`config.mk`:
```
export PLATFORM = asap7
export DESIGN_NAME = sl_rx_buffered
export DESIGN_NICKNAME = d
export VERILOG_FILES = /design/src/rtl/sl_rx_buffered.sv
export SDC_FILE = /design/constraint.sdc
export NUM_CORES = 1
export LEC_CHECK = 0
export BUFFER_PORTS_ARGS = -buffer_cell BUFx2_ASAP7_75t_R
export CAP_MARGIN = 20
export CORE_ASPECT_RATIO = 0.7
export CORE_UTILIZATION = 25
export CORNER = WC
export CTS_CLUSTER_DIAMETER = 20
export DETAILED_ROUTE_END_ITERATION = 10
export PLACE_DENSITY_LB_ADDON = 0.2
export SETUP_SLACK_MARGIN = 2.0
export SLEW_MARGIN = 10
export SYNTH_ARGS = -nofsm -noshare
export SYNTH_HDL_FRONTEND = slang
export SYNTH_SLANG_ARGS = --single-unit
```
`constraint.sdc`:
```
# times in ps, capacitances in fF
create_clock -name clk -period 1315 [get_ports clk]
set_input_delay 197.25 -clock clk [delete_from_list [all_inputs] [get_ports clk]]
set_output_delay 197.25 -clock clk [all_outputs]
set_load 10 [all_outputs]
```
`src/rtl/sl_rx_buffered.sv`:
```
// Serial-line receiver: decodes the two-wire SL line, checks length/odd parity and buffers
// good words in a show-ahead FIFO. Define SL_RX_GAP_TIMEOUT_EN to build the inter-bit gap timeout.
module sl_rx_buffered #(
    parameter int unsigned DATA_WIDTH   = 32,
    parameter int unsigned FIFO_DEPTH   = 4,
    parameter int unsigned STROB_POS    = 3,
    parameter int unsigned BIT_END_MAX  = 32,
    parameter int unsigned GAP_MAX      = 64,
    parameter int unsigned CONFIG_WIDTH = 16,
    parameter int unsigned STATUS_WIDTH = 16
) (
    input  logic                    clk,
    input  logic                    rst_n,
    input  logic                    serial_line_zeroes_a,
    input  logic                    serial_line_ones_a,
    input  logic [CONFIG_WIDTH-1:0] wr_config_w,
    input  logic                    wr_enable,
    input  logic                    clr_flags,
    input  logic                    rd_en,
    output logic [31:0]             data_w,
    output logic [STATUS_WIDTH-1:0] status_w,
    output logic [CONFIG_WIDTH-1:0] r_config_w,
    output logic                    irq
);

    localparam int unsigned AW  = $clog2(FIFO_DEPTH);
    localparam int unsigned CW  = AW + 1;
    localparam int unsigned BCW = (($clog2(DATA_WIDTH + 2) > 6) ? $clog2(DATA_WIDTH + 2) : 6) + 1;
    localparam int unsigned CCW = $clog2(BIT_END_MAX + 1) + 1;
    localparam logic [BCW-1:0] BitCntMax = BCW'(DATA_WIDTH + 2);

    typedef enum logic [1:0] {StIdle, StDetect, StWaitEnd, StErr} state_e;

    state_e                r_state, w_state_nxt;
    logic                  r_z_meta, r_z_sync, r_o_meta, r_o_sync;
    logic [7:0]            r_z_hist, r_o_hist;
    logic [CCW-1:0]        r_cycle_cnt;
    logic [BCW-1:0]        r_bit_cnt;
    logic [DATA_WIDTH:0]   r_shift, w_shift_d, w_par_mask;
    logic [DATA_WIDTH-1:0] w_data_mask, r_push_data;
    logic                  r_push_pend, r_wrp, r_wlc, r_pef, r_lef, r_ovf, r_irq;
    logic [DATA_WIDTH-1:0] r_mem [FIFO_DEPTH];
    logic [AW-1:0]         r_wr_ptr, r_rd_ptr;
    logic [CW-1:0]         r_count;

    logic w_bit_start, w_bit_end, w_strobe, w_bit0, w_bit1, w_stop, w_start, w_word_end;
    logic w_len_ok, w_par_ok, w_set_wlc, w_set_pef, w_set_lef, w_gap_to;
    logic w_pop, w_push, w_full, w_ovf_set, w_cfg_ok, w_irq_d;
    logic [5:0] w_bq, w_wr_bq;

    assign w_bq    = r_config_w[6:1];
    assign w_wr_bq = wr_config_w[6:1];

    always_ff @(posedge clk or negedge rst_n) begin
        if (!rst_n) begin
            r_z_meta <= 1'b1;
            r_z_sync <= 1'b1;
            r_o_meta <= 1'b1;
            r_o_sync <= 1'b1;
            r_z_hist <= 8'hFF;
            r_o_hist <= 8'hFF;
        end else begin
            r_z_meta <= serial_line_zeroes_a;
            r_z_sync <= r_z_meta;
            r_o_meta <= serial_line_ones_a;
            r_o_sync <= r_o_meta;
            r_z_hist <= {r_z_hist[6:0], r_z_sync};
            r_o_hist <= {r_o_hist[6:0], r_o_sync};
        end
    end

    assign w_bit_start = (r_z_hist == 8'hF0) || (r_o_hist == 8'hF0);
    assign w_bit_end   = (r_z_hist[3:0] == 4'hF) && (r_o_hist[3:0] == 4'hF);

    always_ff @(posedge clk or negedge rst_n) begin
        if (!rst_n) r_state <= StIdle;
        else        r_state <= w_state_nxt;
    end

    always_comb begin
        w_state_nxt = r_state;
        case (r_state)
            StIdle:    if (w_bit_start) w_state_nxt = StDetect;
            StDetect:  if (w_strobe) w_state_nxt = (r_z_sync && r_o_sync) ? StErr : StWaitEnd;
            StWaitEnd: begin
                if (w_bit_end)                              w_state_nxt = StIdle;
                else if (r_cycle_cnt >= CCW'(BIT_END_MAX)) w_state_nxt = StErr;
            end
            StErr:     w_state_nxt = StIdle;
            default:   w_state_nxt = StIdle;
        endcase
    end

    always_comb begin
        w_start   = (r_state == StIdle) && w_bit_start;
        w_strobe  = (r_state == StDetect) && (r_cycle_cnt == CCW'(STROB_POS));
        w_bit0    = w_strobe && !r_z_sync && r_o_sync;
        w_bit1    = w_strobe && r_z_sync && !r_o_sync;
        w_stop    = w_strobe && !r_z_sync && !r_o_sync;
        w_set_lef = (r_state == StErr);
    end

    always_comb begin
        w_data_mask = '0;
        w_par_mask  = '0;
        for (int i = 0; i < int'(DATA_WIDTH); i++) w_data_mask[i] = (i < int'(w_bq));
        for (int i = 0; i <= int'(DATA_WIDTH); i++) w_par_mask[i] = (i <= int'(w_bq));
    end

    // Parity bit lands at index BQ, so odd parity is the XOR over bits [BQ:0].
    assign w_len_ok   = (r_bit_cnt == ({{(BCW-6){1'b0}}, w_bq} + BCW'(1)));
    assign w_par_ok   = !r_config_w[0] || (^(r_shift & w_par_mask));
    assign w_set_wlc  = (w_stop && !w_len_ok) || w_gap_to;
    assign w_set_pef  = w_stop && w_len_ok && !w_par_ok;
    assign w_word_end = w_stop || w_set_lef || w_gap_to;

`ifdef SL_RX_GAP_TIMEOUT_EN
    localparam int unsigned GCW = $clog2(GAP_MAX + 1) + 1;
    logic [GCW-1:0] r_gap_cnt;

    always_ff @(posedge clk or negedge rst_n) begin
        if (!rst_n)                                                    r_gap_cnt <= '0;
        else if (r_state == StIdle && r_bit_cnt != '0 && !w_gap_to) r_gap_cnt <= r_gap_cnt + GCW'(1);
        else                                                           r_gap_cnt <= '0;
    end

    assign w_gap_to = (r_state == StIdle) && (r_bit_cnt != '0) && (r_gap_cnt == GCW'(GAP_MAX));
`else
    assign w_gap_to = 1'b0;
`endif

    always_comb begin
        w_shift_d = r_shift;
        if (w_word_end) begin
            w_shift_d = '0;
        end else if (w_bit0 || w_bit1) begin
            for (int i = 0; i <= int'(DATA_WIDTH); i++) begin
                if (r_bit_cnt == BCW'(i)) w_shift_d[i] = w_bit1;
            end
        end
    end

    always_ff @(posedge clk or negedge rst_n) begin
        if (!rst_n) begin
            r_cycle_cnt <= '0;
            r_bit_cnt   <= '0;
            r_shift     <= '0;
            r_wrp       <= 1'b0;
            r_push_pend <= 1'b0;
            r_push_data <= '0;
        end else begin
            r_cycle_cnt <= (r_state == StDetect || r_state == StWaitEnd) ?
                           r_cycle_cnt + CCW'(1) : '0;
            if (w_word_end)                                        r_bit_cnt <= '0;
            else if ((w_bit0 || w_bit1) && r_bit_cnt != BitCntMax) r_bit_cnt <= r_bit_cnt + BCW'(1);
            r_shift <= w_shift_d;
            if (w_start)         r_wrp <= 1'b1;
            else if (w_word_end) r_wrp <= 1'b0;
            r_push_pend <= w_stop && w_len_ok && w_par_ok;
            r_push_data <= r_shift[DATA_WIDTH-1:0] & w_data_mask;
        end
    end

    // A full FIFO still accepts the push when a pop frees a slot in the same cycle.
    assign w_full    = (r_count == CW'(FIFO_DEPTH));
    assign w_pop     = rd_en && (r_count != '0);
    assign w_push    = r_push_pend && (!w_full || w_pop);
    assign w_ovf_set = r_push_pend && w_full && !w_pop;

    always_ff @(posedge clk) begin
        if (w_push) r_mem[r_wr_ptr] <= r_push_data;
    end

    always_ff @(posedge clk or negedge rst_n) begin
        if (!rst_n) begin
            r_wr_ptr <= '0;
            r_rd_ptr <= '0;
            r_count  <= '0;
        end else begin
            if (w_push) r_wr_ptr <= r_wr_ptr + AW'(1);
            if (w_pop)  r_rd_ptr <= r_rd_ptr + AW'(1);
            if (w_push && !w_pop)      r_count <= r_count + CW'(1);
            else if (w_pop && !w_push) r_count <= r_count - CW'(1);
        end
    end

    assign w_cfg_ok = wr_enable && !r_wrp && !w_wr_bq[0] && (int'(w_wr_bq) >= 8) &&
                      (int'(w_wr_bq) <= int'(DATA_WIDTH));

    assign w_irq_d = r_config_w[8] ?
                     ((r_count >= CW'(FIFO_DEPTH / 2)) || r_wlc || r_pef || r_lef || r_ovf) :
                     (r_push_pend || w_set_wlc || w_set_pef || w_set_lef || w_ovf_set);

    // Set beats a simultaneous clear.
    always_ff @(posedge clk or negedge rst_n) begin
        if (!rst_n) begin
            r_config_w <= CONFIG_WIDTH'(16'h0010);
            r_wlc      <= 1'b0;
            r_pef      <= 1'b0;
            r_lef      <= 1'b0;
            r_ovf      <= 1'b0;
            r_irq      <= 1'b0;
        end else begin
            if (w_cfg_ok) r_config_w <= wr_config_w;
            r_wlc <= (r_wlc && !clr_flags) || w_set_wlc;
            r_pef <= (r_pef && !clr_flags) || w_set_pef;
            r_lef <= (r_lef && !clr_flags) || w_set_lef;
            r_ovf <= (r_ovf && !clr_flags) || w_ovf_set;
            r_irq <= w_irq_d;
        end
    end

    assign irq = r_irq;

    // Head word is zero-extended to the 32-bit data port.
    always_comb begin
        data_w = '0;
        if (r_count != '0) data_w[DATA_WIDTH-1:0] = r_mem[r_rd_ptr];
    end

    always_comb begin
        status_w          = '0;
        status_w[0]       = r_wlc;
        status_w[1]       = r_wrp;
        status_w[3]       = (r_count != '0);
        status_w[4]       = r_pef;
        status_w[5]       = r_lef;
        status_w[6]       = r_ovf;
        status_w[7]       = w_full;
        status_w[8 +: CW] = r_count;
    end

endmodule
```
==> results of run 1 <==
stage by stage:
stage | hold WS, ps | util (%) | power, W | cell area, µm²
3_5_place_dp | 67.9 | 26.7 | 0.000375 | 201
5_1_grt | 64.4 | 27.5 | 0.000526 | 208
4_1_cts | 64.1 | 27.5 | 0.000513 | 208
3_3_place_gp | 67.8 | 26.7 | 0.000375 | 201
2_1_floorplan | 67.2 | - | 0.000345 | 196
6_report | 64.0 | 27.5 | 0.000507 | 208
worst max-delay path, stage by stage, from the launching register on:
cell	delay, ps
DFFASRHQNx1	88
BUFx2	78
BUFx5	115
NAND2x1	27
OA211x2	64
OA21x2	39
BUFx2	55
layout by cell type (no fill, tap or decap), types with 33 or more instances in the layout:
| master | synthesis | final |
|---|---|---|
| AND3x1 | 118 | 118 |
| BUFx2 | 104 | 101 |
| NOR2x1 | 33 | 33 |
| OA21x2 | 58 | 58 |
| AOI21x1 | 151 | 151 |
| OA211x2 | 70 | 70 |
| TIEHIx1 | 1 | 131 |
| DFFHQNx1 | 128 | 128 |
| INVx1 | 141 | 139 |
| OR2x2 | 37 | 37 |
| DFFASRHQNx1 | 131 | 131 |
| NAND2x1 | 87 | 87 |
| AO21x1 | 50 | 50 |
| AND2x2 | 95 | 95 |
final cells by class:
class / instances / share of cell area [%]
clock inverter: 4 / 0.197
tap: 213 / 2.99
multi-input combinational: 854 / 42.6
sequential: 259 / 41.9
timing repair buffer: 102 / 3.66
inverter: 142 / 3.01
tie: 137 / 2.88
clock buffer: 24 / 2.81
layer usage:
layer / vias up / GRT usage, %
M1: 4728 / -
M2: 7075 / 16.3
M3: 472 / 11.4
M4: 95 / 1.40
M5: 0 / 0.900
M6: 0 / 0
M7: - / 0
power groups by stage:
stage          registers, W  logic (W)  clock network [W]
3_5_place_dp       0.000173   0.000202                  0
5_1_grt            0.000170   0.000209           0.000147
2_1_floorplan      0.000169   0.000176                  0
4_1_cts            0.000169   0.000202           0.000142
3_3_place_gp       0.000173   0.000202                  0
6_report           0.000169   0.000200           0.000139
sequential cells by signal, indices dropped and copies added, names as in the netlist, 7 cells and up:
| register | flops |
|---|---|
| r_mem | 128 |
| r_shift | 33 |
| r_z_hist | 8 |
| r_o_hist | 8 |
| r_cycle_cnt | 7 |
| r_config_w | 16 |
| r_bit_cnt | 7 |
| r_push_data | 32 |
logic make-up after synthesis:
| group | synth area share, % |
|---|---|
| xor+xnor | 2.53 |
| flops | 45.8 |
| compound gates | 23.1 |
| other cells | 0.0461 |
| simple gates | 20.8 |
| fa+ha+maj | 0.0691 |
| buf+inv | 7.58 |
how the worst max path moves through the flow:
stage | startpoint | endpoint | slack (ps) | cells after the start
2_1_floorplan | r_config_w[5]$_DFFE_PN0P_ | irq$_DFF_PN0_ | 622 | 10
3_3_place_gp | r_config_w[6]$_DFFE_PN0P_ | irq$_DFF_PN0_ | 555 | 11
3_5_place_dp | r_config_w[6]$_DFFE_PN0P_ | irq$_DFF_PN0_ | 548 | 11
4_1_cts | r_count[1]$_DFFE_PN0P_ | data_w[4] | 466 | 5
5_1_grt | r_count[1]$_DFFE_PN0P_ | data_w[4] | 440 | 5
6_report | r_rd_ptr[0]$_DFFE_PN0P_ | data_w[8] | 473 | 6
==> flow_metrics.tcl, run 1 <==
set metrics [dict create \
    cts_resized 0 \
    synth.distinct_cells 35 \
    period_share_pct 64.0 \
    hold_class "flop to flop" \
    core_area_um2 755 \
    viasPerCell 7.13 \
    drc 0 \
    seq_power_share_pct 33.3 \
    n_antenna_cell 0 \
    clock-sinks 259 \
    die_y_um 25.1 \
    async_flop_share_pct 50.6 \
    dieArea_um2 876 \
    end_kind "output port" \
    max_cap_violations 0 \
    fmax_ghz 1.19 \
    ys_top_cells_by_count "AOI21x1 (151), INVx1 (141), DFFASRHQNx1 (131), DFFHQNx1 (128), AND3x1 (118)" \
    dp_cells 1707 \
    synthTopCellsByArea "DFFASRHQNx1 (26%), DFFHQNx1 (20%), AOI21x1 (9.3%)" \
    switchingPower_w 0.000202 \
    avgRoutedWirePerCell_um 2.60 \
    wl_m2_um 2150 \
    cts.htree.levels 1 \
    ys_seq_elements 259 \
    grt_max_degree 83 \
    yosysTopAreaCell "DFFASRHQNx1" \
    m4WireLength_um 250 \
    postCtsSetupBuffers 0 \
    grt_usage_pct 6.13 \
    post-place-ws_ps 548 \
    grt_pass1_vias 11200 \
    hpwl_um 3070 \
    register_area_um2 87.0 \
    n_fill_cell 3377 \
    combinationalPowerShare_pct 39.4 \
    worstPathArrival_ps 645 \
    finalSetupTns_ps 0 \
    worstRegToRegCells 11 \
    fin_nets 1535 \
    routed.top_layer "M5" \
    cts_tree "done" \
    drt_iter0_markers 238 \
    clkPwrFrac_pct 27.3 \
    worstPathRequired_ps 1118 \
    syn_area_per_cell_um2 0.139 \
    fin_crit_ps 842 \
    grt_pass1_wl_um 6710 \
    setup_viol 0 \
    yosysTopAreaCellShare_pct 26.1 \
    ys.flop_type "DFFASRHQNx1" \
    cts_buffer_depth 3 \
    status "completed" \
    rsz0062_at_grt "false" \
    power_density_mw_per_mm2 2440 \
    r2r_slack_ps 542 \
    grt-ovfl-total 0 \
    fp.dieW_um 34.9 \
    num_io_pins 88 \
    numCtsBuffers 16 \
    start_util_pct 25.2 \
    finalMaxSlewViolations 0 \
    syn-instance-count 1367 \
    io_buffers 81 \
    min_from "r_z_meta$_DFF_PN1_" \
    drt_wl_total_um 4510 \
    hold_viol_final 0 \
    p_sw_share_pct 39.8 \
    ctsHoldBuffers 0 \
    min_path_cells 1 \
    cts_root_buf "BUFx8" \
    syn_to_final_growth_pct 9.40 \
    vias 12400 \
    stdcell_count 1735 \
    ys_seq_area_share_pct 45.8 \
    wl_m3_um 2020 \
    critPathKind "flop to output port" \
    p_leak_nw 2370 \
    worst_pin_slew_ps 259 \
    fin_ws_ps 473 \
    fin_skew_ps 11.7 \
    clock_latency_ps 123 \
    path_clk_slew_ps 26 \
    synth_warnings 1 \
    intPower_w 0.000303 \
    multi_input_area_um2 88.4 \
    final_antenna_net_count 0 \
    rows 85 \
    ir_drop_v 0.00175 \
    syn_area_um2 190 \
    drive_gt1_share_pct 28.0 \
    drt_pre_antenna_iters 4 \
    reg2reg_from "r_config_w[6]$_DFFE_PN0P_" \
    gp_congestion 0.562 \
    rr_endpoint "irq$_DFF_PN0_" \
    synth.most_common_cell "AOI21x1" \
    cp-start-kind "flop" \
    holdPathEnd "r_z_sync$_DFF_PN1_" \
    relSlewSlack_pct 19.1 \
    cp_max_fo 76 \
]
(Power assumes the default switching activity.)
==> run 2, diff against run 1 <==
- ABC_AREA: default -> 1
- clock period: 1315 -> 720 ps (I/O delays scaled with it)
==> run 2 against run 1 <==
Against the previous run:
- power rose by 130%
- die area about the same
- sequential cell count unchanged
- area after synthesis about the same
==> flow_metrics.tcl, run 2 <==
set metrics [dict create \
    async_flop_share_pct 50.6 \
    cts_resized 0 \
    rsz0062_at_grt "false" \
    fin_nets 1621 \
    n_fill_cell 3452 \
    synth.distinct_cells 43 \
    worstPathRequired_ps 612 \
    top_register "r_mem" \
    yosysTopAreaCellShare_pct 26.2 \
    cp-start-kind "flop" \
    grt_pass1_wl_um 6530 \
    p_total_w 0.00118 \
    ys.flop_type "DFFASRHQNx1" \
    grt_pass1_vias 11000 \
    ys_seq_area_share_pct 45.8 \
    synth_warnings 1 \
    combinationalPowerShare_pct 50.1 \
    fmax_ghz 1.49 \
    clkPwrFrac_pct 21.6 \
    rows 85 \
    seq_power_share_pct 28.3 \
    cts_root_buf "BUFx8" \
    worstPathArrival_ps 565 \
    cts_buffer_depth 3 \
    clock_latency_ps 123 \
    n_antenna_cell 0 \
    avgRoutedWirePerCell_um 2.38 \
    power_density_mw_per_mm2 5610 \
    viasPerCell 6.76 \
    start_util_pct 25.1 \
    final_antenna_net_count 0 \
    dieArea_um2 875 \
    fin_skew_ps 12.6 \
    finalMaxSlewViolations 0 \
    multi_input_area_um2 88.0 \
    critPathKind "flop to output port" \
    drt_wl_total_um 4330 \
    ir_drop_v 0.00364 \
    path_clk_slew_ps 23 \
    largest_reg_flops 128 \
    max_cap_violations 0 \
    syn_area_um2 190 \
    final_common_cell "AO21x1" \
    die_y_um 25.0 \
    period_share_pct 93.4 \
    hold_class "input port to flop" \
    drt_iter0_markers 229 \
    drt_pre_antenna_iters 3 \
    vias 12300 \
    p_sw_share_pct 45.8 \
    cp_max_fo 8 \
    final_cell_mix "AO21x1 (287), NOR2x1 (168), INVx1 (139)" \
    syn-instance-count 1404 \
    syn_to_final_growth_pct 11.2 \
    fp.dieW_um 34.9 \
    num_io_pins 88 \
    cts_tree "done" \
    relSlewSlack_pct 29.8 \
    end_kind "output port" \
    grt_usage_pct 5.89 \
    p_leak_nw 2360 \
    finalSetupTns_ps 0 \
    worst_pin_slew_ps 225 \
    synth.most_common_cell "AO21x1" \
    intPower_w 0.000639 \
    drc 0 \
    top_regs "r_mem x128, r_shift x33, r_push_data x32" \
    cts.htree.levels 1 \
    core_area_um2 755 \
    io_buffers 81 \
    grt-ovfl-total 0 \
    status "completed" \
    numCtsBuffers 16 \
    register_area_um2 87.0 \
    synthTopCellsByArea "DFFASRHQNx1 (26%), DFFHQNx1 (20%), AO21x1 (13%)" \
    gp_congestion 0.566 \
    clock-sinks 259 \
    switchingPower_w 0.000541 \
    fin_crit_ps 673 \
    setup_viol 0 \
    yosysTopAreaCell "DFFASRHQNx1" \
    drive_gt1_share_pct 21.6 \
    syn_area_per_cell_um2 0.135 \
    ys_top_cells_by_count "AO21x1 (287), NOR2x1 (168), INVx1 (141), DFFASRHQNx1 (131), DFFHQNx1 (128)" \
    hpwl_um 3160 \
    grt_max_degree 66 \
    hold_viol_final 0 \
    ys_seq_elements 259 \
]
run 2: cell types whose count changed in the layout (fill, tap and decap cells not counted), moves of 22 or more:
cell     delta
AND2x2     -53
AND3x1     -83
AO21x1    +237
AOI21x1    -98
NAND2x1    +22
NOR2x1    +135
OA211x2    -69
OA21x2     +23
OR2x2      -37
run 2: metal layers:
| metal | up-vias | track usage (%) | share of wire (%) | routed length, µm |
|---|---|---|---|---|
| M5 | 0 | 0.743 | 2.0 | 87 |
| M4 | 67 | 1.24 | 5.4 | 232 |
| M3 | 420 | 9.96 | 40 | 1750 |
| M1 | 4771 | - | - | - |
| M2 | 7054 | 17.0 | 52 | 2260 |
| M6 | 0 | 0 | 0 | 0 |
| M7 | - | 0 | 0 | 0 |
run 2: metrics by stage:
| stage | util (%) | instance area, µm² | hold slack (ps) | std cells | worst slack [ps] |
|---|---|---|---|---|---|
| after floorplan | - | 196 | 65.2 | 1539 | 103 |
| after global routing | 28.0 | 211 | 6.19 | 1821 | 14.5 |
| after global placement | 27.0 | 204 | 68.2 | 1785 | 67.2 |
| after CTS | 27.9 | 211 | 2.70 | 1816 | 15.3 |
| final | 28.0 | 211 | 15.6 | 1821 | 47.2 |
| after detailed placement | 27.0 | 204 | 68.8 | 1785 | 65.1 |
run 2: path summary, 6_finish.rpt:
check	startpoint	to	slack, ps	cells after the start
setup reg to reg	r_config_w[6]$_DFFE_PN0P_	irq$_DFF_PN0_	57	11
setup / recovery	r_count[1]$_DFFE_PN0P_	data_w[12]	47	6
hold reg to reg	r_o_meta$_DFF_PN1_	r_o_sync$_DFF_PN1_	68	1
max in group asynchronous	rst_n	r_o_hist[1]$_DFF_PN1_	518	3
min in group asynchronous	rst_n	r_config_w[11]$_DFFE_PN0P_	22	2
hold / removal	wr_config_w[10]	r_config_w[10]$_DFFE_PN0P_	16	2
run 2: cells by family after synthesis:
| group | after synthesis | share of synthesized area [%] |
|---|---|---|
| XOR/XNOR | 36 | 3.09 |
| AO/OA/AOI/OAI | 457 | 23.2 |
| flip-flops | 259 | 45.8 |
| other | 2 | 0.0461 |
| AND/OR/NAND/NOR | 406 | 20.1 |
| buffers and inverters | 244 | 7.74 |
run 2: power groups by stage:
stage	Combinational [W]	Clock [W]	Sequential [W]
finish	0.000593	0.000255	0.000335
global route	0.000623	0.000272	0.000336
CTS	0.000601	0.000261	0.000335
detailed placement	0.000600	0	0.000343
global placement	0.000599	0	0.000343
floorplan	0.000503	0	0.000332
run 2: critical path, cell delays in order, from the launching register on:
cell and delay [ps]:
DFFASRHQNx1 122, AND3x1 92, BUFx3 60, BUFx6f 35, BUFx3 47, AOI21x1 22
BUFx2 57
run 2: layout make-up:
cell class,instances,area share (%)
Multi-Input combinational cell,899,41.7
Tap cell,213,2.94
Sequential cell,259,41.2
Inverter,156,3.42
Timing Repair Buffer,129,4.87
Tie cell,137,2.84
Clock inverter,5,0.242
Clock buffer,23,2.75
run 2: repair_timing:
item,in CTS,in global routing
setup buffers,0,0
hold buffers,3,3
hold endpoints to repair,11,3
==> run 3, diff against run 2 <==
- CELL_PAD_IN_SITES_DETAIL_PLACEMENT: default -> 1
- CELL_PAD_IN_SITES_GLOBAL_PLACEMENT: default -> 1
==> run 3 against run 2 <==
Against the previous run:
- worst hold slack worse by 6.4 ps
- fmax is 2.3% lower
- clock power is 4% higher
- critical path depth is 5 higher
- critical endpoint is now irq$_DFF_PN0_
- routed wire length is 4.3% higher
- die area stayed put
- worst setup slack worse by 16 ps
- cell count is 0.33% lower
- largest power group unchanged
==> flow_metrics.tcl, run 3 (synthesis results as in run 2) <==
set metrics [dict create \
    avgRoutedWirePerCell_um 2.49 \
    viasPerCell 6.72 \
    cts_tree "done" \
    gp_congestion 0.552 \
    fp.dieW_um 34.9 \
    clock_latency_ps 127 \
    combinationalPowerShare_pct 49.4 \
    grt_pass1_vias 11300 \
    drt_wl_total_um 4510 \
    core_area_um2 755 \
    worstPathRequired_ps 811 \
    dieArea_um2 875 \
    finalSetupTns_ps 0 \
    top_register "r_mem" \
    drc 0 \
    worst_pin_slew_ps 260 \
    finalMaxSlewViolations 0 \
    hpwl_um 3300 \
    intPower_w 0.000641 \
    grt_max_degree 67 \
    io_buffers 81 \
    worstPathArrival_ps 779 \
    numCtsBuffers 17 \
    grt_usage_pct 6.16 \
    relSlewSlack_pct 18.8 \
    path_clk_slew_ps 23 \
    cp-start-kind "flop" \
    status "completed" \
    p_leak_nw 2350 \
    power_density_mw_per_mm2 5640 \
    largest_reg_flops 128 \
    vias 12200 \
    die_y_um 25.0 \
    fin_nets 1614 \
    drt_iter0_markers 228 \
    n_antenna_cell 0 \
    fin_skew_ps 13.3 \
    critPathKind "flop to flop" \
    seq_power_share_pct 28.3 \
    hold_class "input port to flop" \
    n_fill_cell 3942 \
    fin_crit_ps 688 \
    syn_to_final_growth_pct 11.1 \
    crit_chain "NAND2x2 -> NOR2x2 -> INVx2 -> OA21x2 -> XOR2x2 -> XOR2x1 -> XOR2x2 -> XNOR2x2 -> NAND2x2 -> NAND3x2 -> AOI21x1" \
    hold_viol_final 0 \
    grt_pass1_wl_um 6790 \
    clkPwrFrac_pct 22.3 \
    fin_util_pct 27.9 \
    start_util_pct 25.1 \
    cts.htree.levels 1 \
    rows 85 \
    final_common_cell "AO21x1" \
    final_cell_mix "AO21x1 (287), NOR2x1 (168), INVx1 (139)" \
    ctsHoldBuffers 3 \
    grt-ovfl-total 0 \
    clock-sinks 259 \
    cts_resized 0 \
    setup_viol 0 \
    period_share_pct 95.6 \
    rsz0062_at_grt "false" \
    end_kind "flop" \
    ir_drop_v 0.00320 \
    switchingPower_w 0.000545 \
    max_cap_violations 0 \
    p_sw_share_pct 45.9 \
    cp_slowest_cell "DFFASRHQNx1" \
    max_stage_delay_ps 153 \
    cts_root_buf "BUFx8" \
    drt_pre_antenna_iters 4 \
    cp_max_fo 11 \
    final_antenna_net_count 0 \
    postCtsSetupBuffers 0 \
    fmax_ghz 1.45 \
    num_io_pins 88 \
    cts_buffer_depth 3 \
    drive_gt1_share_pct 21.3 \
    top_regs "r_mem x128, r_shift x33, r_push_data x32" \
]
## run 3: cell types whose count changed in the layout (fill, tap and decap cells not counted), sizes merged
cell	before	now
BUF	152	144
CKINVDC	0	1
INV	161	162
## run 3: stage by stage
step,setup WS (ps),cell area (µm²),total power (W),hold WS (ps),std cells
2_1_floorplan,103,196,0.000836,65.2,1539
3_3_place_gp,48.3,204,0.000939,68.6,1781
3_5_place_dp,37.2,204,0.000940,68.8,1781
4_1_cts,33.4,211,0.00120,0.535,1814
5_1_grt,17.6,211,0.00124,0.0281,1815
6_report,31.6,211,0.00119,9.13,1815
## run 3: routing by layer
layer  global-route usage [%]  wire, µm  vias to the layer above
M7                          0         0                        -
M6                          0         0                        0
M5                      0.761        83                        0
M4                       1.22       193                       68
M3                       10.9      1900                      333
M2                       17.3      2330                     7042
M1                          -         -                     4760
## run 3: layout make-up
class                   count  area [µm²]  area share (%)
repair buffers            121        9.62            4.56
clock buffers              23        5.93            2.81
tie cells                 137        5.99            2.84
flip-flops and latches    259        87.0            41.3
inverters                 156        7.22            3.42
well taps                 213        6.21            2.95
clock inverters             7       0.919           0.436
multi-input cells         899        88.0            41.7
## run 3: power groups by stage
stage	Combinational, W	Sequential [W]	Clock, W
2_1_floorplan	0.000503	0.000332	0
3_3_place_gp	0.000595	0.000344	0
3_5_place_dp	0.000596	0.000344	0
4_1_cts	0.000597	0.000336	0.000271
5_1_grt	0.000618	0.000338	0.000282
6_report	0.000587	0.000336	0.000265
## run 3: critical path: cells and delay by family, from the launching register on
kind                      cells  cell delay (ps)
DFF                           1              153
xor gates and xnor gates      4              197
AOI/OAI and AO/OA             2               57
and+or+nand+nor               4              215
buffers and inverters         1               26
## run 3: final timing paths
check	start	endpoint	slack [ps]	cells past startpoint
max	r_config_w[6]$_DFFE_PN0P_	irq$_DFF_PN0_	32	11
min	serial_line_ones_a	r_o_meta$_DFF_PN1_	9	2
max reg2reg	r_config_w[6]$_DFFE_PN0P_	irq$_DFF_PN0_	32	11
min reg2reg	r_o_meta$_DFF_PN1_	r_o_sync$_DFF_PN1_	68	1
max in group asynchronous	rst_n	r_o_hist[0]$_DFF_PN1_	461	3
min in group asynchronous	rst_n	r_config_w[15]$_DFFE_PN0P_	12	2
